Note: the PDK is modified. The flow below ran on ASAP7 with modified .lib files, in which the cells' delays, pin capacitances and power were randomly rescaled. The results are therefore not those of the original ASAP7. The other PDK files (.lef, .gds, wire RC) are unchanged.

$ cat src/rtl/header_assembler.sv
// Packs WORDS consecutive FIFO words into one block header and presents it to
// the hash core; partial headers are discarded on idle timeout or on clr.
module header_assembler #(
    parameter int WORDS     = 20,
    parameter int DATA_SIZE = 32,
    parameter int TIMEOUT   = 1000000
) (
    input  logic                       clk,
    input  logic                       rst,
    output logic                       fifo_rd,
    input  logic                       fifo_empty,
    input  logic [DATA_SIZE-1:0]       fifo_dout,
    input  logic                       clr,
    output logic                       hdr_valid,
    input  logic                       hdr_ready,
    output logic [WORDS*DATA_SIZE-1:0] hdr_data,
    output logic [$clog2(WORDS+1)-1:0] word_cnt,
    output logic                       err,
    output logic                       dbg_state
);

    localparam int HW = WORDS * DATA_SIZE;
    localparam int CW = $clog2(WORDS + 1);
    localparam int TW = (TIMEOUT > 0) ? $clog2(TIMEOUT + 1) : 1;
    localparam bit TIMER_EN = (TIMEOUT != 0);
    localparam logic [CW-1:0] WORDS_C    = CW'(WORDS);
    localparam logic [CW-1:0] WORDS_M1   = CW'(WORDS - 1);
    localparam logic [TW-1:0] TIMER_LAST = TW'((TIMEOUT > 0) ? TIMEOUT - 1 : 0);

    typedef enum logic {
        FILL    = 1'b0,
        PRESENT = 1'b1
    } state_t;

    state_t          state_q, state_d;
    logic [CW-1:0]   issued_q, issued_d;
    logic [CW-1:0]   cnt_q, cnt_d;
    logic            rd_q, rd_d;
    logic [HW-1:0]   data_q, data_d;
    logic [TW-1:0]   timer_q, timer_d;

    logic            partial;
    logic            fire;

    // Handshake: the header transfers in a cycle where hdr_valid and hdr_ready
    // are both high. hdr_valid is decoded from state only, so it never depends
    // on hdr_ready; once raised it holds, with hdr_data stable, until that cycle.
    always_comb begin
        partial = (state_q == FILL) && (issued_q != '0) && (issued_q < WORDS_C);
        fifo_rd = (state_q == FILL) && !fifo_empty && (issued_q < WORDS_C) && !rst && !clr;
        // The timer value counts completed idle cycles, so this idle cycle is the TIMEOUT-th.
        fire    = TIMER_EN && partial && !fifo_rd && !rst && !clr && (timer_q == TIMER_LAST);
        err     = fire;

        state_d  = state_q;
        issued_d = issued_q;
        cnt_d    = cnt_q;
        rd_d     = fifo_rd;
        data_d   = data_q;
        timer_d  = timer_q;

        if (clr || fire) begin
            // A word popped last cycle is still in flight; dropping rd_d discards it.
            state_d  = FILL;
            issued_d = '0;
            cnt_d    = '0;
            rd_d     = 1'b0;
            timer_d  = '0;
        end else if (state_q == PRESENT) begin
            timer_d = '0;
            if (hdr_ready) begin
                state_d  = FILL;
                issued_d = '0;
                cnt_d    = '0;
            end
        end else begin
            if (rd_q) begin
                data_d = (data_q << DATA_SIZE) | HW'(fifo_dout);
                cnt_d  = cnt_q + 1'b1;
                if (cnt_q == WORDS_M1) begin
                    state_d = PRESENT;
                end
            end
            if (fifo_rd) begin
                issued_d = issued_q + 1'b1;
                timer_d  = '0;
            end else if (partial && TIMER_EN) begin
                timer_d = timer_q + 1'b1;
            end else begin
                timer_d = '0;
            end
        end
    end

    always_ff @(posedge clk) begin
        if (rst) begin
            state_q  <= FILL;
            issued_q <= '0;
            cnt_q    <= '0;
            rd_q     <= 1'b0;
            data_q   <= '0;
            timer_q  <= '0;
        end else begin
            state_q  <= state_d;
            issued_q <= issued_d;
            cnt_q    <= cnt_d;
            rd_q     <= rd_d;
            data_q   <= data_d;
            timer_q  <= timer_d;
        end
    end

    assign hdr_valid = (state_q == PRESENT);
    assign hdr_data  = data_q;
    assign word_cnt  = cnt_q;
    assign dbg_state = (state_q == PRESENT);

    a_pop_not_empty : assert property (@(posedge clk) disable iff (rst) fifo_rd |-> !fifo_empty);
    a_valid_full    : assert property (@(posedge clk) disable iff (rst) hdr_valid |-> (word_cnt == WORDS_C));
    a_issued_bound  : assert property (@(posedge clk) disable iff (rst) issued_q <= WORDS_C);

endmodule

$ cat config.mk
export PLATFORM = asap7
export DESIGN_NAME = header_assembler
export DESIGN_NICKNAME = d
export VERILOG_FILES = /design/src/rtl/header_assembler.sv
export SDC_FILE = /design/constraint.sdc
export NUM_CORES = 1
export LEC_CHECK = 0
export BUFFER_PORTS_ARGS = -buffer_cell BUFx2_ASAP7_75t_R
export CAP_MARGIN = 10
export CORE_ASPECT_RATIO = 1.5
export CORE_MARGIN = 1
export CORE_UTILIZATION = 30
export CORNER = TC
export DETAILED_ROUTE_END_ITERATION = 10
export GPL_ROUTABILITY_DRIVEN = 0
export PLACE_DENSITY = 0.51
export SYNTH_ARGS = -nofsm -noshare
export SYNTH_HDL_FRONTEND = slang
export SYNTH_SLANG_ARGS = --single-unit
export TC_NLDM_LIB_FILES = /design/modified/asap7sc7p5t_AO_RVT_TT_nldm_211120.lib /design/modified/asap7sc7p5t_INVBUF_RVT_TT_nldm_220122.lib /design/modified/asap7sc7p5t_OA_RVT_TT_nldm_211120.lib /design/modified/asap7sc7p5t_SIMPLE_RVT_TT_nldm_211120.lib /design/modified/asap7sc7p5t_SEQ_RVT_TT_nldm_220123.lib
export TNS_END_PERCENT = 100
$ cat constraint.sdc
# times in ps, capacitances in fF
create_clock -name clk -period 280 [get_ports clk]
set_input_delay 28 -clock clk [delete_from_list [all_inputs] [get_ports clk]]
set_output_delay 28 -clock clk [all_outputs]
set_load 1 [all_outputs]
$ cat asap7_excerpts/config.mk
# Excerpt of asap7/config.mk
# A value set with ?= is a default, which the design's own settings replace.
export DONT_USE_CELLS          = *x1p*_ASAP7* *xp*_ASAP7*
export DONT_USE_CELLS          += SDF* ICG*
export MIN_ROUTING_LAYER       ?= M2
export MIN_CLK_ROUTING_LAYER   ?= M4
export MAX_ROUTING_LAYER       ?= M7
$ cat asap7_excerpts/tech.lef
# Excerpt of asap7/lef/asap7_tech_1x_201209.lef
LAYER M2
  TYPE ROUTING ;
  DIRECTION HORIZONTAL ;
  WIDTH 0.018 ;
  PITCH 0.045 0.036 ;
END M2
LAYER M3
  TYPE ROUTING ;
  DIRECTION VERTICAL ;
  PITCH 0.036 ;
  WIDTH 0.018 ;
END M3
LAYER M4
  TYPE ROUTING ;
  DIRECTION HORIZONTAL ;
  PITCH 0.048 ;
  WIDTH 0.024 ;
END M4
LAYER M5
  TYPE ROUTING ;
  DIRECTION VERTICAL ;
  PITCH 0.048 ;
  WIDTH 0.024 ;
END M5
LAYER M6
  TYPE ROUTING ;
  DIRECTION HORIZONTAL ;
  PITCH 0.064 ;
  WIDTH 0.032 ;
END M6
LAYER M7
  TYPE ROUTING ;
  DIRECTION VERTICAL ;
  PITCH 0.064 ;
  WIDTH 0.032 ;
  TYPE ROUTING ;
  DIRECTION VERTICAL ;
END M7
# Excerpt of asap7/lef/asap7sc7p5t_28_R_1x_220121a.lef
SITE asap7sc7p5t
  CLASS CORE ;
  SIZE 0.054 BY 0.270 ;
END asap7sc7p5t
$ cat asap7_excerpts/setRC.tcl
# Excerpt of asap7/setRC.tcl
# Resistance in kohm and capacitance in fF, per um of wire. Final timing uses extracted values instead.
set_layer_rc -layer M2 -resistance 4.62311E-02 -capacitance 1.84542E-01
set_layer_rc -layer M3 -resistance 3.63251E-02 -capacitance 1.53955E-01
set_layer_rc -layer M4 -resistance 2.03083E-02 -capacitance 1.89434E-01
set_layer_rc -layer M5 -resistance 1.93005E-02 -capacitance 1.71593E-01
set_layer_rc -layer M6 -resistance 1.18619E-02 -capacitance 1.76146E-01
set_layer_rc -layer M7 -resistance 1.25311E-02 -capacitance 1.47030E-01
set_wire_rc -signal -resistance 3.23151E-02 -capacitance 1.73323E-01
set_wire_rc -clock -resistance 5.13971E-02 -capacitance 1.44549E-01
$ cat asap7_excerpts/modified/cells.lib
/* modified .lib (not the original values) */
/* Excerpt of the modified library that the flow read. Cells: for some kinds of gate, the type with
   the most total area after synthesis of run 1. It also covers part of the worst setup path after
   layout of run 1. Some of that path's arcs have their delay table, with only the index points near
   the path's slews and loads. Of an arc's conditions, only those that set its delay on the path are
   kept. Further tables are examples, with their first few index points only. Units and nominal
   conditions, the same in each file, are given once. Other cells, attributes and tables are
   omitted. */
/* /design/modified/asap7sc7p5t_AO_RVT_TT_nldm_211120.lib (modified) */
library (asap7sc7p5t_AO_RVT_TT_nldm_211120) {
  delay_model : table_lookup;
  capacitive_load_unit (1,ff);
  leakage_power_unit : "1pW";
  time_unit : "1ps";
  voltage_unit : "1V";
  input_threshold_pct_fall : 50;
  input_threshold_pct_rise : 50;
  nom_voltage : 0.7;
  output_threshold_pct_fall : 50;
  output_threshold_pct_rise : 50;
  slew_lower_threshold_pct_fall : 10;
  slew_lower_threshold_pct_rise : 10;
  slew_upper_threshold_pct_fall : 90;
  slew_upper_threshold_pct_rise : 90;
  lu_table_template (delay_template_7x7_x1) {
    variable_1 : input_net_transition;
    variable_2 : total_output_net_capacitance;
  }
  power_lut_template (power_template_7x7_x1) {
    variable_1 : input_transition_time;
    variable_2 : total_output_net_capacitance;
  }
  cell (AO21x1_ASAP7_75t_R) {
    area : 0.08748;
    leakage_power () {
      value : 87.3598;
    }
    pin (Y) {
      direction : output;
      function : "(A1 * A2) + (B)";
      max_capacitance : 46.08;
      timing () {
        related_pin : "A1";
        timing_sense : positive_unate;
        timing_type : combinational;
        cell_fall (delay_template_7x7_x1) {
          index_1 ("20, 40, 80");
          index_2 ("0.72, 1.44, 2.88");
          values ( \
            "22.4731, 25.2606, 30.1108", \
            "27.526, 30.4085, 35.3245", \
            "34.4314, 37.4359, 42.4334" \
          );
        }
      }
      internal_power () {
        related_pin : "B";
        when : "(!A1 * !A2)";
        rise_power (power_template_7x7_x1) {
          index_1 ("5, 10, 20");
          index_2 ("0.72, 1.44, 2.88");
          values ( \
            "0.132404, 0.137715, 0.142063", \
            "0.126955, 0.131965, 0.136473", \
            "0.121615, 0.125838, 0.131527" \
          );
        }
      }
    }
    pin (A1) {
      direction : input;
      capacitance : 0.706152;
      rise_capacitance : 0.706152;
      fall_capacitance : 0.695298;
    }
    pin (A2) {
      direction : input;
      capacitance : 0.723925;
      rise_capacitance : 0.723925;
      fall_capacitance : 0.723405;
    }
    pin (B) {
      direction : input;
      capacitance : 0.724836;
      rise_capacitance : 0.716928;
      fall_capacitance : 0.724836;
    }
  }
}
/* /design/modified/asap7sc7p5t_INVBUF_RVT_TT_nldm_220122.lib (modified) */
library (asap7sc7p5t_INVBUF_RVT_TT_nldm_211120) {
  lu_table_template (delay_template_7x7_x1) {
    variable_1 : input_net_transition;
    variable_2 : total_output_net_capacitance;
  }
  cell (BUFx12f_ASAP7_75t_R) {
    area : 0.26244;
    pin (Y) {
      direction : output;
      function : "A";
      max_capacitance : 368.64;
      timing () {
        related_pin : "A";
        timing_sense : positive_unate;
        timing_type : combinational;
        cell_fall (delay_template_7x7_x1) {
          index_1 ("5, 10, 20");
          index_2 ("46.08, 92.16, 184.32");
          values ( \
            "21.5597, 31.2431, 50.3359", \
            "22.9457, 32.6432, 51.7304", \
            "25.4782, 35.1679, 54.2694" \
          );
        }
      }
    }
    pin (A) {
      direction : input;
      capacitance : 3.23317;
      rise_capacitance : 3.23317;
      fall_capacitance : 3.23115;
    }
  }
  cell (BUFx6f_ASAP7_75t_R) {
    area : 0.1458;
    leakage_power () {
      value : 515.683;
    }
    pin (Y) {
      direction : output;
      function : "A";
      max_capacitance : 184.32;
      timing () {
        related_pin : "A";
        timing_sense : positive_unate;
        timing_type : combinational;
        cell_fall (delay_template_7x7_x1) {
          index_1 ("5, 10, 20, 40, 80, 160, 320");
          index_2 ("2.88, 5.76, 11.52, 23.04");
          values ( \
            "11.5747, 13.2161, 15.9608, 20.86", \
            "12.9106, 14.5534, 17.3036, 22.2103", \
            "15.5201, 17.1396, 19.8901, 24.7851", \
            "19.9098, 21.6097, 24.4557, 29.3909", \
            "25.9723, 27.8227, 30.7875, 35.8505", \
            "34.1778, 36.249, 39.4907, 44.783", \
            "45.461, 47.8476, 51.5154, 57.1803" \
          );
        }
      }
    }
    pin (A) {
      direction : input;
      capacitance : 1.65996;
      rise_capacitance : 1.65833;
      fall_capacitance : 1.65996;
    }
  }
  cell (INVx1_ASAP7_75t_R) {
    area : 0.04374;
    leakage_power () {
      value : 36.8343;
    }
    pin (Y) {
      direction : output;
      function : "!A";
      max_capacitance : 46.08;
      timing () {
        related_pin : "A";
        timing_sense : negative_unate;
        timing_type : combinational;
        cell_rise (delay_template_7x7_x1) {
          index_1 ("5, 10, 20");
          index_2 ("0.72, 1.44, 2.88");
          values ( \
            "5.52572, 7.873, 12.4604", \
            "6.95949, 9.29272, 13.8503", \
            "9.27456, 12.2149, 16.9317" \
          );
        }
      }
    }
    pin (A) {
      direction : input;
      capacitance : 0.669522;
      rise_capacitance : 0.669522;
      fall_capacitance : 0.669219;
    }
  }
}
/* /design/modified/asap7sc7p5t_OA_RVT_TT_nldm_211120.lib (modified) */
library (asap7sc7p5t_OA_RVT_TT_nldm_211120) {
  lu_table_template (delay_template_7x7_x1) {
    variable_1 : input_net_transition;
    variable_2 : total_output_net_capacitance;
  }
  power_lut_template (power_template_7x7_x1) {
    variable_1 : input_transition_time;
    variable_2 : total_output_net_capacitance;
  }
  cell (OA211x2_ASAP7_75t_R) {
    area : 0.11664;
    leakage_power () {
      value : 207.564;
    }
    pin (Y) {
      direction : output;
      function : "(A1 * B * C) + (A2 * B * C)";
      max_capacitance : 92.16;
      timing () {
        related_pin : "B";
        timing_sense : positive_unate;
        timing_type : combinational;
        when : "(A1 * A2 * C)";
        cell_fall (delay_template_7x7_x1) {
          index_1 ("5, 10, 20");
          index_2 ("1.44, 2.88");
          values ( \
            "28.4229, 31.6703", \
            "29.8367, 33.1113", \
            "32.51, 35.7688" \
          );
        }
      }
      internal_power () {
        related_pin : "C";
        when : "(!A1 * A2 * B)";
        rise_power (power_template_7x7_x1) {
          index_1 ("5, 10");
          index_2 ("1.44, 2.88, 5.76");
          values ( \
            "0.22259, 0.229902, 0.239243", \
            "0.220259, 0.227735, 0.237718" \
          );
        }
      }
    }
    pin (A1) {
      direction : input;
      capacitance : 0.527139;
      rise_capacitance : 0.521773;
      fall_capacitance : 0.527139;
    }
    pin (A2) {
      direction : input;
      capacitance : 0.558261;
      rise_capacitance : 0.557983;
      fall_capacitance : 0.558261;
    }
    pin (B) {
      direction : input;
      capacitance : 0.425317;
      rise_capacitance : 0.425317;
      fall_capacitance : 0.418553;
    }
    pin (C) {
      direction : input;
      capacitance : 0.43681;
      rise_capacitance : 0.43681;
      fall_capacitance : 0.427524;
    }
  }
}
/* /design/modified/asap7sc7p5t_SIMPLE_RVT_TT_nldm_211120.lib (modified) */
library (asap7sc7p5t_SIMPLE_RVT_TT_nldm_211120) {
  lu_table_template (delay_template_7x7_x1) {
    variable_1 : input_net_transition;
    variable_2 : total_output_net_capacitance;
  }
  cell (AND3x1_ASAP7_75t_R) {
    area : 0.08748;
    leakage_power () {
      value : 113.859;
    }
    pin (Y) {
      direction : output;
      function : "(A * B * C)";
      max_capacitance : 46.08;
      timing () {
        related_pin : "A";
        timing_sense : positive_unate;
        timing_type : combinational;
        cell_rise (delay_template_7x7_x1) {
          index_1 ("5, 10, 20");
          index_2 ("0.72, 1.44, 2.88");
          values ( \
            "18.6177, 21.8328, 27.3311", \
            "19.7192, 22.9744, 28.4095", \
            "22.1553, 25.317, 30.8057" \
          );
        }
      }
    }
    pin (A) {
      direction : input;
      capacitance : 0.672321;
      rise_capacitance : 0.671576;
      fall_capacitance : 0.672321;
    }
    pin (B) {
      direction : input;
      capacitance : 0.630437;
      rise_capacitance : 0.630437;
      fall_capacitance : 0.616855;
    }
    pin (C) {
      direction : input;
      capacitance : 0.629611;
      rise_capacitance : 0.629611;
      fall_capacitance : 0.614776;
    }
  }
  cell (NAND2x1_ASAP7_75t_R) {
    area : 0.08748;
    leakage_power () {
      value : 86.6737;
    }
    pin (Y) {
      direction : output;
      function : "(!A) + (!B)";
      max_capacitance : 46.08;
      timing () {
        related_pin : "A";
        timing_sense : negative_unate;
        timing_type : combinational;
        cell_rise (delay_template_7x7_x1) {
          index_1 ("5, 10, 20");
          index_2 ("0.72, 1.44, 2.88");
          values ( \
            "8.09414, 10.4062, 14.9158", \
            "9.43215, 11.8201, 16.3146", \
            "12.2855, 14.6285, 19.1787" \
          );
        }
      }
    }
    pin (A) {
      direction : input;
      capacitance : 1.0892;
      rise_capacitance : 1.0892;
      fall_capacitance : 1.04937;
    }
    pin (B) {
      direction : input;
      capacitance : 1.08936;
      rise_capacitance : 1.08773;
      fall_capacitance : 1.08936;
    }
  }
  cell (NOR2x1_ASAP7_75t_R) {
    area : 0.08748;
    leakage_power () {
      value : 120.632;
    }
    pin (Y) {
      direction : output;
      function : "(!A * !B)";
      max_capacitance : 46.08;
      timing () {
        related_pin : "A";
        timing_sense : negative_unate;
        timing_type : combinational;
        cell_rise (delay_template_7x7_x1) {
          index_1 ("5, 10");
          index_2 ("0.72, 1.44");
          values ( \
            "7.59685, 9.89336", \
            "8.8276, 11.1422" \
          );
        }
      }
    }
    pin (A) {
      direction : input;
      capacitance : 1.02139;
      rise_capacitance : 0.983018;
      fall_capacitance : 1.02139;
    }
    pin (B) {
      direction : input;
      capacitance : 1.03752;
      rise_capacitance : 1.03752;
      fall_capacitance : 1.035;
    }
  }
  cell (OR3x1_ASAP7_75t_R) {
    area : 0.08748;
    leakage_power () {
      value : 115.58;
    }
    pin (Y) {
      direction : output;
      function : "(A) + (B) + (C)";
      max_capacitance : 46.08;
    }
    pin (A) {
      direction : input;
      capacitance : 0.68615;
      rise_capacitance : 0.68615;
      fall_capacitance : 0.683718;
    }
    pin (B) {
      direction : input;
      capacitance : 0.641552;
      rise_capacitance : 0.628422;
      fall_capacitance : 0.641552;
    }
    pin (C) {
      direction : input;
      capacitance : 0.641884;
      rise_capacitance : 0.627529;
      fall_capacitance : 0.641884;
    }
  }
  cell (OR5x1_ASAP7_75t_R) {
    area : 0.11664;
    pin (Y) {
      direction : output;
      function : "(A) + (B) + (C) + (D) + (E)";
      max_capacitance : 46.08;
      timing () {
        related_pin : "B";
        timing_sense : positive_unate;
        timing_type : combinational;
        cell_fall (delay_template_7x7_x1) {
          index_1 ("5, 10");
          index_2 ("1.44, 2.88, 5.76");
          values ( \
            "37.6381, 43.7458, 53.7158", \
            "38.5462, 44.6279, 54.6094" \
          );
        }
      }
    }
    pin (A) {
      direction : input;
      capacitance : 0.599327;
      rise_capacitance : 0.599327;
      fall_capacitance : 0.597745;
    }
    pin (B) {
      direction : input;
      capacitance : 0.544814;
      rise_capacitance : 0.531461;
      fall_capacitance : 0.544814;
    }
    pin (C) {
      direction : input;
      capacitance : 0.542887;
      rise_capacitance : 0.529151;
      fall_capacitance : 0.542887;
    }
    pin (D) {
      direction : input;
      capacitance : 0.543618;
      rise_capacitance : 0.530168;
      fall_capacitance : 0.543618;
    }
    pin (E) {
      direction : input;
      capacitance : 0.586895;
      rise_capacitance : 0.57247;
      fall_capacitance : 0.586895;
    }
  }
  cell (XOR2x2_ASAP7_75t_R) {
    area : 0.16038;
    leakage_power () {
      value : 339.799;
    }
    pin (Y) {
      direction : output;
      function : "(A * !B) + (!A * B)";
      max_capacitance : 92.16;
      timing () {
        related_pin : "A";
        timing_sense : positive_unate;
        timing_type : combinational;
        when : "!B";
        cell_rise (delay_template_7x7_x1) {
          index_1 ("5, 10");
          index_2 ("1.44, 2.88");
          values ( \
            "15.2302, 17.8132", \
            "16.0278, 18.609" \
          );
        }
      }
    }
    pin (A) {
      direction : input;
      capacitance : 1.25234;
      rise_capacitance : 1.14124;
      fall_capacitance : 1.25234;
    }
    pin (B) {
      direction : input;
      capacitance : 1.32196;
      rise_capacitance : 1.32196;
      fall_capacitance : 1.3115;
    }
  }
}
/* /design/modified/asap7sc7p5t_SEQ_RVT_TT_nldm_220123.lib (modified) */
library (asap7sc7p5t_SEQ_RVT_TT_nldm_220123) {
  lu_table_template (delay_template_7x7) {
    variable_1 : input_net_transition;
    variable_2 : total_output_net_capacitance;
  }
  power_lut_template (passive_power_template_7x1) {
    variable_1 : input_transition_time;
  }
  cell (DFFHQNx1_ASAP7_75t_R) {
    area : 0.2916;
    leakage_power () {
      value : 268.792;
    }
    pin (QN) {
      direction : output;
      function : "IQN";
      max_capacitance : 46.08;
      timing () {
        related_pin : "CLK";
        timing_sense : non_unate;
        timing_type : rising_edge;
        cell_fall (delay_template_7x7) {
          index_1 ("10, 20");
          index_2 ("1.44, 2.88");
          values ( \
            "43.4642, 50.367", \
            "46.1807, 53.0821" \
          );
        }
      }
    }
    pin (CLK) {
      direction : input;
      capacitance : 0.602915;
      rise_capacitance : 0.602573;
      fall_capacitance : 0.602915;
      internal_power () {
        when : "(!D * !QN)";
        fall_power (passive_power_template_7x1) {
          index_1 ("5, 10, 20");
          values ( \
            "0.826325, 0.821383, 0.812889" \
          );
        }
      }
    }
    pin (D) {
      direction : input;
      capacitance : 0.709704;
      rise_capacitance : 0.709704;
      fall_capacitance : 0.705747;
    }
    ff (IQN,IQNN) {
      clocked_on : "CLK";
      next_state : "!D";
    }
  }
}
The following results are with the modified .lib, not the original.
Word level (Yosys, flattened, before mapping)
Cells that the tools add are included.
{"block": "word_totals", "register_bits": 672, "input_bits": 37, "output_inout_bits": 649, "elab_cells": 49}
{"block": "classes", "addsub": 3, "magnitude_cmp": 1, "eq_ne": 3, "n_mux": 9, "bitwise_logic": 4, "n_reduce_logical": 23}
{"cell": "640-bit by 32-bit OR with 640-bit output", "n": 1}
{"cell": "5-bit 2-to-1 mux", "n": 5}
{"cell": "20-bit by 1-bit adder with 20-bit output (second input constant)", "n": 1}
{"cell": "20-bit equality test (second input constant)", "n": 1}
{"cell": "5-bit by 1-bit adder with 5-bit output (second input constant)", "n": 2}
{"cell": "1-bit logical AND", "n": 10}
{"cell": "5-bit equality test (second input constant)", "n": 1}
{"cell": "5-bit < comparator (second input constant)", "n": 1}
{"cell": "5-bit nonzero test", "n": 1}
{"cell": "5-bit OR reduction", "n": 1}
{"cell": "1-bit zero test", "n": 4}
{"cell": "1-bit 2-to-1 mux", "n": 4}
{"cell": "2-bit AND reduction", "n": 2}
{"cell": "2-bit nonzero test", "n": 2}
{"cell": "1-bit inverter", "n": 3}
{"cell": "3-bit AND reduction", "n": 1}
{"cell": "2-bit != test (second input constant)", "n": 1}
{"cell": "2-bit OR reduction", "n": 1}
{"cell": "1-bit logical OR", "n": 1}

Logic depth before layout (Yosys ltp)
Gate-level depths: netlist of run 1.
{"block": "logic_depth", "depth_word": 13, "depth_mapped": 10}

Least setup slack after synthesis of run 1
Ideal clock, no wire load.
{"block": "synth_path", "kind": "flip-flop to flip-flop", "start": "reg timer_q[0]", "end": "reg data_q[0], in the netlist hdr_data[0]", "setup_time_ps": 15.2, "arrival_ps": 291.9, "required_time_ps": 264.8, "slack_ps": -27.1, "path_stages_with_launch": 9, "path_buffers": 3, "synth_period_minus_slack_ps": 307.1, "cell_sequence": "DFFHQNx1 -> OR5x1 -> OR2x2 -> OR5x1 -> BUFx2 -> NAND2x2 -> BUFx3 -> BUFx6f -> OA211x2"}
{"block": "synth_between", "elab_chain_cells": 5}
{"element": "from (decl)", "line_no": "40", "text": "logic [TW-1:0] timer_q, timer_d;"}
{"element": "from (signal assigned)", "line_no": "109", "text": "timer_q <= timer_d;"}
{"element": "20-bit equality test", "line_no": "52", "text": "fire = TIMER_EN && partial && !fifo_rd && !rst && !clr && (timer_q == TIMER_LAST);"}
{"element": "1-bit logical AND", "line_no": "52"}
{"element": "1-bit logical OR", "line_no": "62", "text": "if (clr || fire) begin"}
{"element": "1-bit inverter (no line)"}
{"element": "3-bit AND reduction (no line)"}
{"element": "to (signal assigned)", "line_no": "108", "text": "data_q <= data_d;"}
{"element": "to (decl)", "line_no": "39", "text": "logic [HW-1:0] data_q, data_d;"}
No other way between the ends.
A chain may end at the register's enable or synchronous reset.

Worst setup path in the final report of run 1
{"block": "layout_path", "start": "reg timer_q[4]", "end": "reg data_q[434], in the netlist hdr_data[434]"}
The elaborated chain is that of the path after synthesis.

The excerpt's cells in the synthesized netlist of run 1
{"lib_cell": "DFFHQNx1", "n": 672, "area_um2": 195.955}
{"lib_cell": "OA211x2", "n": 643, "area_um2": 75.000}
{"lib_cell": "AO21x1", "n": 645, "area_um2": 56.425}
{"lib_cell": "INVx1", "n": 664, "area_um2": 29.043}
{"lib_cell": "BUFx6f", "n": 89, "area_um2": 12.976}
{"lib_cell": "AND3x1", "n": 22, "area_um2": 1.925}
{"lib_cell": "NAND2x1", "n": 16, "area_um2": 1.400}
{"lib_cell": "OR3x1", "n": 13, "area_um2": 1.137}
{"lib_cell": "BUFx12f", "n": 4, "area_um2": 1.050}
{"lib_cell": "XOR2x2", "n": 3, "area_um2": 0.481}
{"lib_cell": "OR5x1", "n": 3, "area_um2": 0.350}
{"lib_cell": "NOR2x1", "n": 3, "area_um2": 0.262}
{"lib_cell": "types not in the excerpt (13)", "n": 243, "area_um2": 19.698}
{"lib_cell": "total", "n": 3020, "area_um2": 395.701}

Cell delays on the worst setup path of the routed design of run 1
With extracted wires. A load is pins plus wire; the timer also models wire resistance, so a delay can differ from the table's value at that load.
{"block": "layout_launch", "kind": "flip-flop to flip-flop", "launch_clk_at_ps": 69.1}
{"lib_cell": "DFFHQNx1", "pins": "CLK -> QN", "edge_in_out": "rise -> fall", "wire_delay_in_ps": 0.0, "in_slew_ps": 16.5, "fanout": 2, "output_load_fF": 1.88, "arc_delay_ps": 47.2, "out_arrival_ps": 116.3}
{"lib_cell": "OR5x1", "pins": "E -> Y", "edge_in_out": "fall -> fall", "wire_delay_in_ps": 0.2, "in_slew_ps": 23.9, "fanout": 2, "output_load_fF": 1.99, "arc_delay_ps": 47.2, "out_arrival_ps": 163.8}
{"lib_cell": "OR2x2", "pins": "B -> Y", "edge_in_out": "fall -> fall", "wire_delay_in_ps": 0.2, "in_slew_ps": 21.9, "fanout": 2, "output_load_fF": 1.55, "arc_delay_ps": 23.6, "out_arrival_ps": 187.6}
{"lib_cell": "OR5x1", "pins": "B -> Y", "edge_in_out": "fall -> fall", "wire_delay_in_ps": 0.1, "in_slew_ps": 9.8, "fanout": 2, "output_load_fF": 3.16, "arc_delay_ps": 45.3, "out_arrival_ps": 233.0}
{"lib_cell": "BUFx6f", "pins": "A -> Y", "edge_in_out": "fall -> fall", "wire_delay_in_ps": 0.6, "in_slew_ps": 29.0, "fanout": 2, "output_load_fF": 5.17, "arc_delay_ps": 18.7, "out_arrival_ps": 252.3}
{"lib_cell": "BUFx6f", "pins": "A -> Y", "edge_in_out": "fall -> fall", "wire_delay_in_ps": 0.1, "in_slew_ps": 8.4, "fanout": 2, "output_load_fF": 5.79, "arc_delay_ps": 13.9, "out_arrival_ps": 266.3}
{"lib_cell": "BUFx12f", "pins": "A -> Y", "edge_in_out": "fall -> fall", "wire_delay_in_ps": 0.6, "in_slew_ps": 8.7, "fanout": 22, "output_load_fF": 49.94, "arc_delay_ps": 13.7, "out_arrival_ps": 280.7}
{"lib_cell": "BUFx6f", "pins": "A -> Y", "edge_in_out": "fall -> fall", "wire_delay_in_ps": 34.8, "in_slew_ps": 111.0, "fanout": 18, "output_load_fF": 16.73, "arc_delay_ps": 35.4, "out_arrival_ps": 350.9}
{"lib_cell": "AO21x1", "pins": "A1 -> Y", "edge_in_out": "fall -> fall", "wire_delay_in_ps": 2.6, "in_slew_ps": 22.6, "fanout": 1, "output_load_fF": 0.62, "arc_delay_ps": 22.7, "out_arrival_ps": 376.2}
{"lib_cell": "OA211x2", "pins": "B -> Y", "edge_in_out": "fall -> fall", "wire_delay_in_ps": 0.0, "in_slew_ps": 9.1, "fanout": 1, "output_load_fF": 0.74, "arc_delay_ps": 28.0, "out_arrival_ps": 404.2}
{"block": "layout_capture", "arrival_ps": 404.3, "required_time_ps": 348.1, "slack_ps": -56.2}

The following results are with the modified .lib, not the original.
==> flow_summary.json, run 1 <==
{
  "syn_area_sq_um": 396,
  "antenna_left": 0,
  "slowest_delay_ps": 47,
  "final_util_pct": 37.8,
  "die_w_um": 31.7,
  "setup_ws_ps": -56.2,
  "period_share_pct": 120,
  "finalMaxSlewViolations": 0,
  "grt-ovfl-total": 0,
  "yosysTopAreaCellShare_pct": 49.5,
  "via_count": 31900,
  "worstMarginPinSlew_ps": 139,
  "cts_tree": "built",
  "postSynthAreaPerCell_sq_um": 0.131,
  "cp.buffers_inverters": 4,
  "crit_type": "reg2reg",
  "worstPathArrival_ps": 404,
  "setup_viol": 671,
  "hold_start": "fifo_dout[20]",
  "clock-skew-final_ps": 18.4,
  "worstPathCellList": "OR5x1 > OR2x2 > OR5x1 > BUFx6f > BUFx6f > BUFx12f > BUFx6f > AO21x1 > OA211x2",
  "r2r_end": "hdr_data[434]",
  "required_ps": 348,
  "finalNetCount": 3862,
  "numPortBuffers": 685,
  "grt_pass1_wl_mm": 17.8,
  "critPathTopFamily": "simple AND/OR/NAND/NOR gates",
  "hold_viol_final": 0,
  "yosysTopAreaCell": "DFFHQNx1",
  "clkSinkCount": 672,
  "totalWireLength_mm": 13.2,
  "worstPathMaxFanout": 22,
  "crit_top_cell": "BUFx6f",
  "min_to": "hdr_data[20]",
  "viasPerCell": 7.50,
  "violations": "setup timing",
  "ys_ff_latch": 672,
  "cap_violations": 0,
  "rsz0062_at_grt": "true",
  "initial_core_util_pct": 30.2,
  "async_flop_share_pct": 0,
  "worst-r2r-cell-count": 9,
  "synthDistinctLibCells": 25,
  "fin_setup_tns_ps": -26853,
  "dp_hpwl_mm": 9.21,
  "syn2layout_area_growth_pct": 25.2,
  "grt_max_degree": 85,
  "synth_ff_type": "DFFHQNx1",
  "clock.fmax_ghz": 2.97,
  "drt_iter0_drc": 962,
  "nFillCells": 6213,
  "crit_path_start_kind": "register",
  "synth-seq-area-share_pct": 49.5,
  "core_sq_um": 1310,
  "synth_area_leaders": "DFFHQNx1, OA211x2, AO21x1, INVx1, BUFx6f",
  "drive_above_1_share_pct": 46.5,
  "worstHoldPathCells": 5,
  "firstDrtPassIters": 4,
  "hold_path.class": "in2reg",
  "holdWs_ps": 7.50,
  "relSlewSlack_pct": 56.6,
  "die_height_um": 46.5,
  "reg2reg_from": "timer_q[4]",
  "ios": 686,
  "syn_inst": 3020,
  "wl_per_cell_um": 3.09,
  "drc": 0,
  "syn-num-nets": 3057,
  "n_antenna_cell": 0,
  "cts_root_buffer": "BUFx16f",
  "cp_slowest_cell": "DFFHQNx1",
  "cp-end-kind": "register",
  "vdd_drop_max_mv": 7.19,
  "post-route-min-period_ps": 336,
  "yosysMostFrequentCell": "DFFHQNx1",
  "track_usage_pct": 9.88,
  "clkTransAtPathRegs_ps": 17,
  "clockBufferDepth": 3,
  "clkLatencyLatePin_ps": 84,
  "numCtsBuffers": 30,
  "synth_common_cells": "DFFHQNx1, INVx1, AO21x1",
  "power.leakage_nw": 662,
  "fp-row-count": 164,
  "die-area_sq_um": 1470,
  "htreeDepth": 1,
  "synth_warnings": 1,
  "powerDensity_nw_per_um2": 16100,
  "grt_pass1_vias": 26400,
  "status": "finished, violations left",
  "r2r_setup_slack_ps": -56
}
-- stage by stage --
step	std cells	area [sq um]	worst slack (ps)	total power, W
final	4258	496	-56.2	0.00798
after global placement	3967	445	-36.5	0.00515
after CTS	4191	480	-54.7	0.00798
after floorplan	3020	396	-17.4	0.00495
after global routing	4258	496	-75.1	0.00810
after detailed placement	3967	445	-39.5	0.00516
-- routing by layer --
layer	track usage [%]	up-vias	wire, um
M7	0	-	0
M6	0	0	0
M5	1.60	2	301
M4	4.63	262	1540
M3	19.0	1990	6090
M2	23.1	17900	5240
M1	-	11800	-
-- registers in the layout (all words and copies together), names as in the netlist --
name and cells:
hdr_data 640, timer_q 20, issued_q 5, word_cnt 5, dbg_state 1, rd_q 1
-- cells in the final DEF, fill, tap and decap left out, types with 2 or more instances in the layout --
cell          Yosys  layout
BUFx24            0      30
BUFx16f           0      12
NOR2x1            3       3
NAND2x1          16      16
OA211x2         643     643
AND2x2            9       9
OA21x2            7       7
INVx4             0       6
INVx1           664     663
INVx3             0       6
AO21x1          645     645
BUFx12f           4      63
OR4x1            10      10
AND5x1            2       2
OAI21x1           5       5
AND3x1           22      22
XOR2x2            3       3
AND4x1            5       4
OR5x1             3       3
BUFx8             0       7
BUFx10            0       4
BUFx6f           89      63
BUFx4             0       3
CKINVDCx5p33      0       4
BUFx2           157     819
BUFx4f            0       5
DFFHQNx1        672     672
OR2x2             4       4
BUFx3            40      90
OR3x1            13      13
-- where the power goes --
part | internal, W | switching (W) | leakage (nW)
Clock | 0.00161 | 0.00126 | 29.9
Sequential | 0.00428 | 0.0000256 | 174
Combinational | 0.000457 | 0.000343 | 459
-- worst max path at each step --
stage,from,endpoint,slack (ps),depth (start not counted)
final,timer_q[4],hdr_data[434],-56,9
after global routing,timer_q[0],hdr_data[405],-75,9
after CTS,issued_q[4],err,-55,8
after detailed placement,timer_q[0],hdr_data[421],-39,8
after global placement,timer_q[0],hdr_data[469],-37,8
after floorplan,timer_q[0],hdr_data[0],-17,8
-- worst reg2reg max path: stages, from the launching register on --
cell and delay [ps]:
DFFHQNx1 47, OR5x1 47, OR2x2 24, OR5x1 45, BUFx6f 19, BUFx6f 14, BUFx12f 14, BUFx6f 70
AO21x1 25, OA211x2 28
-- cell families after synthesis --
logic type	count (synthesis)	share of synthesized area, %
and+or+nand+nor	88	2.05
DFF	672	49.5
xor gates and xnor gates	4	0.162
AOI/OAI and AO/OA	1302	33.6
buffers and inverters	954	14.7
-- area by class of cell --
class	instances	area [sq um]	area share (%)
multi-input combinational	1394	142	28.6
clock buffer	34	13.7	2.77
tap	411	12.0	2.42
clock inverter	20	3.43	0.691
sequential	672	196	39.5
timing repair buffer	1063	99.6	20.1
inverter	664	29.1	5.88
-- timing repair --
action                     in CTS  in global routing
resized for setup              80                144
cloned                         18                 39
hold endpoints to repair       43                  0
setup endpoints to repair     657                672
hold buffers                  135                  0
pin swaps                      15                 23
setup buffers                  17                 28
No activity file was read; power rests on OpenSTA's default activity.
==> run 2, diff against run 1 <==
--- a/config.mk
+++ b/config.mk
@@ -9,11 +9,11 @@
 export CAP_MARGIN = 10
 export CORE_ASPECT_RATIO = 1.5
 export CORE_MARGIN = 1
-export CORE_UTILIZATION = 30
+export CORE_UTILIZATION = 46
 export CORNER = TC
 export DETAILED_ROUTE_END_ITERATION = 10
 export GPL_ROUTABILITY_DRIVEN = 0
-export PLACE_DENSITY = 0.51
+export PLACE_DENSITY = 0.71
 export SYNTH_ARGS = -nofsm -noshare
 export SYNTH_HDL_FRONTEND = slang
 export SYNTH_SLANG_ARGS = --single-unit
The following results are with the modified .lib, not the original.
==> run 2 against run 1 <==
  * The flow still finishes with violations (setup timing)
  * Final cell count shrank 4.0%
  * Sequential share of layout area grew 1.0 points
  * Design area shrank 2.6%
  * Critical endpoint is now hdr_data[401]
  * Largest cell class unchanged
==> flow_summary.json, run 2 (synthesis results as in run 1) <==
{
  "clkPwrFrac_pct": 30.7,
  "worst-r2r-cell-count": 13,
  "clock.fmax_ghz": 2.95,
  "cp_slowest_cell": "DFFHQNx1",
  "numPortBuffers": 685,
  "cp-end-kind": "register",
  "final_cell_mix": "BUFx2, DFFHQNx1, INVx1, AO21x1, OA211x2",
  "grt_max_degree": 108,
  "viasPerCell": 7.87,
  "setup_viol": 641,
  "wl_per_cell_um": 2.85,
  "totalWireLength_mm": 11.7,
  "largest_reg_flops": 640,
  "finalNetCount": 3838,
  "clockBufferDepth": 3,
  "post-route-min-period_ps": 339,
  "ios": 686,
  "nFillCells": 4225,
  "clkTransAtPathRegs_ps": 20,
  "period_share_pct": 121,
  "cts_root_buffer": "BUFx8",
  "via_count": 32200,
  "drt_iter0_drc": 1009,
  "hold_viol_final": 0,
  "layout_commonest_cell": "BUFx2",
  "crit_type": "reg2reg",
  "htreeDepth": 1,
  "syn2layout_area_growth_pct": 22.0,
  "min_to": "hdr_data[21]",
  "powerDensity_nw_per_um2": 15200,
  "worstPathMaxFanout": 8,
  "drive_above_1_share_pct": 46.0,
  "final_util_pct": 56.8,
  "antenna_left": 0,
  "placed_cell_area_sq_um": 439,
  "fp-row-count": 132,
  "power_frac_seq_pct": 58.5,
  "rsz0062_at_grt": "true",
  "r2r_end": "hdr_data[401]",
  "p_sw_w": 0.00155,
  "dp_hpwl_mm": 8.21,
  "seq_area_sq_um": 196,
  "clkSinkCount": 672,
  "slowest_delay_ps": 50,
  "reg2reg_from": "timer_q[3]",
  "worstPathArrival_ps": 404,
  "clock-skew-final_ps": 14.8,
  "cts_tree": "built",
  "firstDrtPassIters": 4,
  "worstPathCellList": "OR5x1 > OR2x2 > OR5x1 > BUFx6f > BUFx6f > BUFx12f > NAND2x2 > BUFx6f > BUFx6f > BUFx16f > BUFx12f > BUFx12f > OA211x2",
  "hold_path.class": "in2reg",
  "numCtsBuffers": 28,
  "cap_violations": 0,
  "p_total_w": 0.00734,
  "status": "finished, violations left",
  "multi_input_area_sq_um": 142,
  "finalMaxSlewViolations": 0,
  "fin_area_sq_um": 483,
  "setup_ws_ps": -59.2,
  "drc": 0,
  "combPwrFrac_pct": 10.8,
  "grt_pass1_vias": 26700,
  "die_w_um": 25.9,
  "die-area_sq_um": 984,
  "worstMarginPinSlew_ps": 230,
  "dpl.cell_count": 3801,
  "clkLatencyLatePin_ps": 87,
  "r2r_setup_slack_ps": -59,
  "p_sw_share_pct": 21.2,
  "grt_pass1_wl_mm": 16.3,
  "power.leakage_nw": 642,
  "worstHoldPathCells": 5,
  "violations": "setup timing",
  "crit_top_cell": "BUFx6f",
  "intPower_w": 0.00579,
  "die_height_um": 37.9,
  "hold_start": "fifo_dout[21]",
  "place_ws_ps": -23.9,
  "fin_cells": 4086,
  "n_antenna_cell": 0,
  "initial_core_util_pct": 46.5,
  "core_sq_um": 851,
  "track_usage_pct": 13.0,
  "vdd_drop_max_mv": 6.72,
  "crit_path_start_kind": "register",
  "grt-ovfl-total": 0,
  "required_ps": 345,
  "relSlewSlack_pct": 28.1
}
==> run 2: area by class of cell <==
type | count | area share, %
clock buffers | 33 | 1.98
clock inverters | 18 | 0.498
inverters | 664 | 6.03
multi-input cells | 1394 | 29.3
flip-flops and latches | 672 | 40.6
well taps | 264 | 1.59
repair buffers | 1041 | 20.0
==> run 2: how the worst max path moves through the flow <==
stage	from	cells after the start	slack (ps)	endpoint
2_1_floorplan	timer_q[0]	8	-17	hdr_data[0]
3_3_place_gp	issued_q[2]	8	-22	hdr_data[617]
3_5_place_dp	timer_q[2]	8	-24	hdr_data[621]
4_1_cts	timer_q[3]	8	-63	err
5_1_grt	timer_q[3]	13	-70	hdr_data[419]
6_report	timer_q[3]	13	-59	hdr_data[401]
==> run 2: metal layers <==
| layer | vias up | track usage [%] | wire length (um) |
|---|---|---|---|
| M1 | 11700 | - | - |
| M2 | 17500 | 28.3 | 3830 |
| M3 | 2620 | 26.7 | 5720 |
| M4 | 301 | 6.52 | 1810 |
| M5 | 6 | 2.23 | 308 |
| M6 | 0 | 0 | 3 |
| M7 | - | 0 | 0 |
==> run 2: power by group through the flow <==
stage | Sequential [W] | Combinational, W | Clock (W)
floorplan | 0.00445 | 0.000501 | 0
finish | 0.00430 | 0.000792 | 0.00226
CTS | 0.00431 | 0.000738 | 0.00226
global route | 0.00429 | 0.000818 | 0.00233
global placement | 0.00445 | 0.000688 | 0
detailed placement | 0.00445 | 0.000690 | 0
==> run 2: worst max-delay path: cells and delay by family (launching register included) <==
kind	cells	cell delay (ps)
AO/OA/AOI/OAI	1	20
buffers and inverters	8	112
flip-flops	1	50
AND/OR/NAND/NOR	4	119
==> run 2: per-stage QoR <==
stage	setup TNS, ps	hold WS (ps)
6_report	-31115	5.64
3_5_place_dp	-10247	54.4
3_3_place_gp	-9264	53.7
4_1_cts	-32308	0.0119
5_1_grt	-38759	1.08
2_1_floorplan	-10673	41.6
==> run 2: timing repair <==
item | 4_1_cts | 5_1_grt
hold buffers | 136 | 0
pin swaps | 3 | 38
cloned | 3 | 44
setup endpoints to repair | 642 | 642
resized for setup | 24 | 196
endpoints found under the hold margin | 52 | 0
setup buffers | 6 | 47
==> run 3, diff against run 2 <==
--- a/config.mk
+++ b/config.mk
@@ -9,11 +9,11 @@
 export CAP_MARGIN = 10
 export CORE_ASPECT_RATIO = 1.5
 export CORE_MARGIN = 1
-export CORE_UTILIZATION = 46
+export CORE_UTILIZATION = 35
 export CORNER = TC
 export DETAILED_ROUTE_END_ITERATION = 10
 export GPL_ROUTABILITY_DRIVEN = 0
-export PLACE_DENSITY = 0.71
+export PLACE_DENSITY = 0.57
 export SYNTH_ARGS = -nofsm -noshare
 export SYNTH_HDL_FRONTEND = slang
 export SYNTH_SLANG_ARGS = --single-unit
The following results are with the modified .lib, not the original.
==> run 3 against run 2 <==
  * The flow still finishes with violations (setup timing)
  * Sequential share of layout area shrank 0.90 points
  * Register-to-register slack lost 9 ps
  * First-iteration DRC count shrank 12%
  * Sequential cell count is the same
  * Via count shrank 0.13%
==> flow_summary.json, run 3 (synthesis results as in run 1) <==
{
  "grt_pass1_wl_mm": 17.0,
  "finalNetCount": 3876,
  "powerDensity_nw_per_um2": 14900,
  "vdd_drop_max_mv": 14.9,
  "worstPathMaxFanout": 35,
  "cap_violations": 0,
  "firstDrtPassIters": 5,
  "cts_root_buffer": "BUFx8",
  "m2_length_mm": 4.81,
  "die_height_um": 43.2,
  "cp-end-kind": "register",
  "final_cell_mix": "BUFx2, DFFHQNx1, INVx1, AO21x1, OA211x2",
  "track_usage_pct": 10.7,
  "dr_wl_m3_mm": 5.81,
  "ios": 686,
  "grt_max_degree": 106,
  "period_share_pct": 124,
  "crit_top_cell": "BUFx12f",
  "final_util_pct": 44.0,
  "layout_commonest_cell": "BUFx2",
  "crit_path_start_kind": "register",
  "initial_core_util_pct": 35.2,
  "setup_ws_ps": -68.0,
  "clkTransAtPathRegs_ps": 18,
  "clkLatencyLatePin_ps": 90,
  "fin_cells": 4240,
  "drive_above_1_share_pct": 46.5,
  "via_count": 32100,
  "critPathTopFamily": "simple AND/OR/NAND/NOR gates",
  "status": "finished, violations left",
  "finalMaxSlewViolations": 0,
  "setup_viol": 670,
  "post-route-min-period_ps": 348,
  "grt-ovfl-total": 0,
  "totalWireLength_mm": 12.6,
  "worstMarginPinSlew_ps": 221,
  "slowest_delay_ps": 56,
  "power.leakage_nw": 670,
  "syn2layout_area_growth_pct": 24.8,
  "worstPathArrival_ps": 414,
  "core_sq_um": 1120,
  "place_ws_ps": -43.1,
  "antenna_left": 0,
  "hold_path.class": "in2reg",
  "clock-skew-final_ps": 13.3,
  "cts_tree": "built",
  "numPortBuffers": 685,
  "dp_hpwl_mm": 8.76,
  "cp_slowest_cell": "OR5x1",
  "clockBufferDepth": 3,
  "relSlewSlack_pct": 31.0,
  "largest_reg_flops": 640,
  "clkSinkCount": 672,
  "violations": "setup timing",
  "wl_per_cell_um": 2.98,
  "cp.buffers_inverters": 7,
  "worstPathCellList": "OR5x1 > OR2x2 > OR5x1 > BUFx6f > BUFx12f > NAND2x2 > BUFx6f > BUFx6f > BUFx12f > BUFx12f > BUFx12f > OA211x2",
  "dpl.cell_count": 3925,
  "clock.fmax_ghz": 2.87,
  "drt_iter0_drc": 889,
  "p_total_w": 0.00736,
  "numCtsBuffers": 29,
  "viasPerCell": 7.58,
  "crit_type": "reg2reg",
  "hold_viol_final": 0,
  "drc": 0,
  "grt_pass1_vias": 26400,
  "required_ps": 346,
  "fp-row-count": 152,
  "die-area_sq_um": 1270,
  "die_w_um": 29.5,
  "htreeDepth": 1,
  "n_antenna_cell": 0,
  "wl_m4_mm": 1.69,
  "fin_setup_tns_ps": -32039,
  "rsz0062_at_grt": "true"
}
## run 3: cell types whose count changed in the layout (fill, tap and decap cells not counted), moves of 3 or more
cell,delta
BUFx10,-3
BUFx12f,+30
BUFx16f,-3
BUFx3,+5
BUFx4,+5
BUFx6f,+8
BUFx8,-5
## run 3: per-stage QoR
stage,area (sq um),hold slack [ps]
2_1_floorplan,396,41.6
3_3_place_gp,443,54.3
3_5_place_dp,443,53.8
4_1_cts,467,1.11
5_1_grt,494,1.30
6_report,494,8.49
## run 3: report_power, final
group          total (W)  switching [W]  internal, W
logic           0.000794       0.000340     0.000454
registers        0.00430      0.0000258      0.00427
clock network    0.00227        0.00123      0.00105
total            0.00736        0.00159      0.00577
## run 3: worst min-delay path: stages
cell     delay [ps]
BUFx2            11
BUFx2            13
BUFx2            13
BUFx2            12
OA211x2          24
## run 3: per-layer routing
layer	share of wire (%)	global-route usage, %
M7	0	0
M3	46	20.4
M6	0	0
M4	13	5.27
M2	38	25.3
M5	2.4	1.78
## run 3: final timing paths
path / slack [ps] / cells past startpoint / from / endpoint
worst min-delay path: 8 / 5 / fifo_dout[22] / hdr_data[22]
worst max-delay path: -68 / 12 / timer_q[4] / hdr_data[45]
worst min register to register: 52 / 2 / hdr_data[174] / hdr_data[206]
worst max register to register: -68 / 12 / timer_q[4] / hdr_data[45]
## run 3: what timing repair did
action / in CTS / in global routing
pin swaps: 3 / 37
gates cloned: 1 / 65
endpoints found under the hold margin: 41 / 0
gates resized for setup: 19 / 266
setup buffers: 5 / 60
endpoints found under the setup margin: 669 / 673
hold buffers: 136 / 0
## run 3: area by class of cell
class                      count  area (sq um)
clock buffer                  31          9.21
clock inverter                20          3.00
fill                        5539           630
inverter                     664          29.1
multi-input combinational   1394           142
sequential                   672           196
tap                          381          11.1
timing repair buffer        1078           104
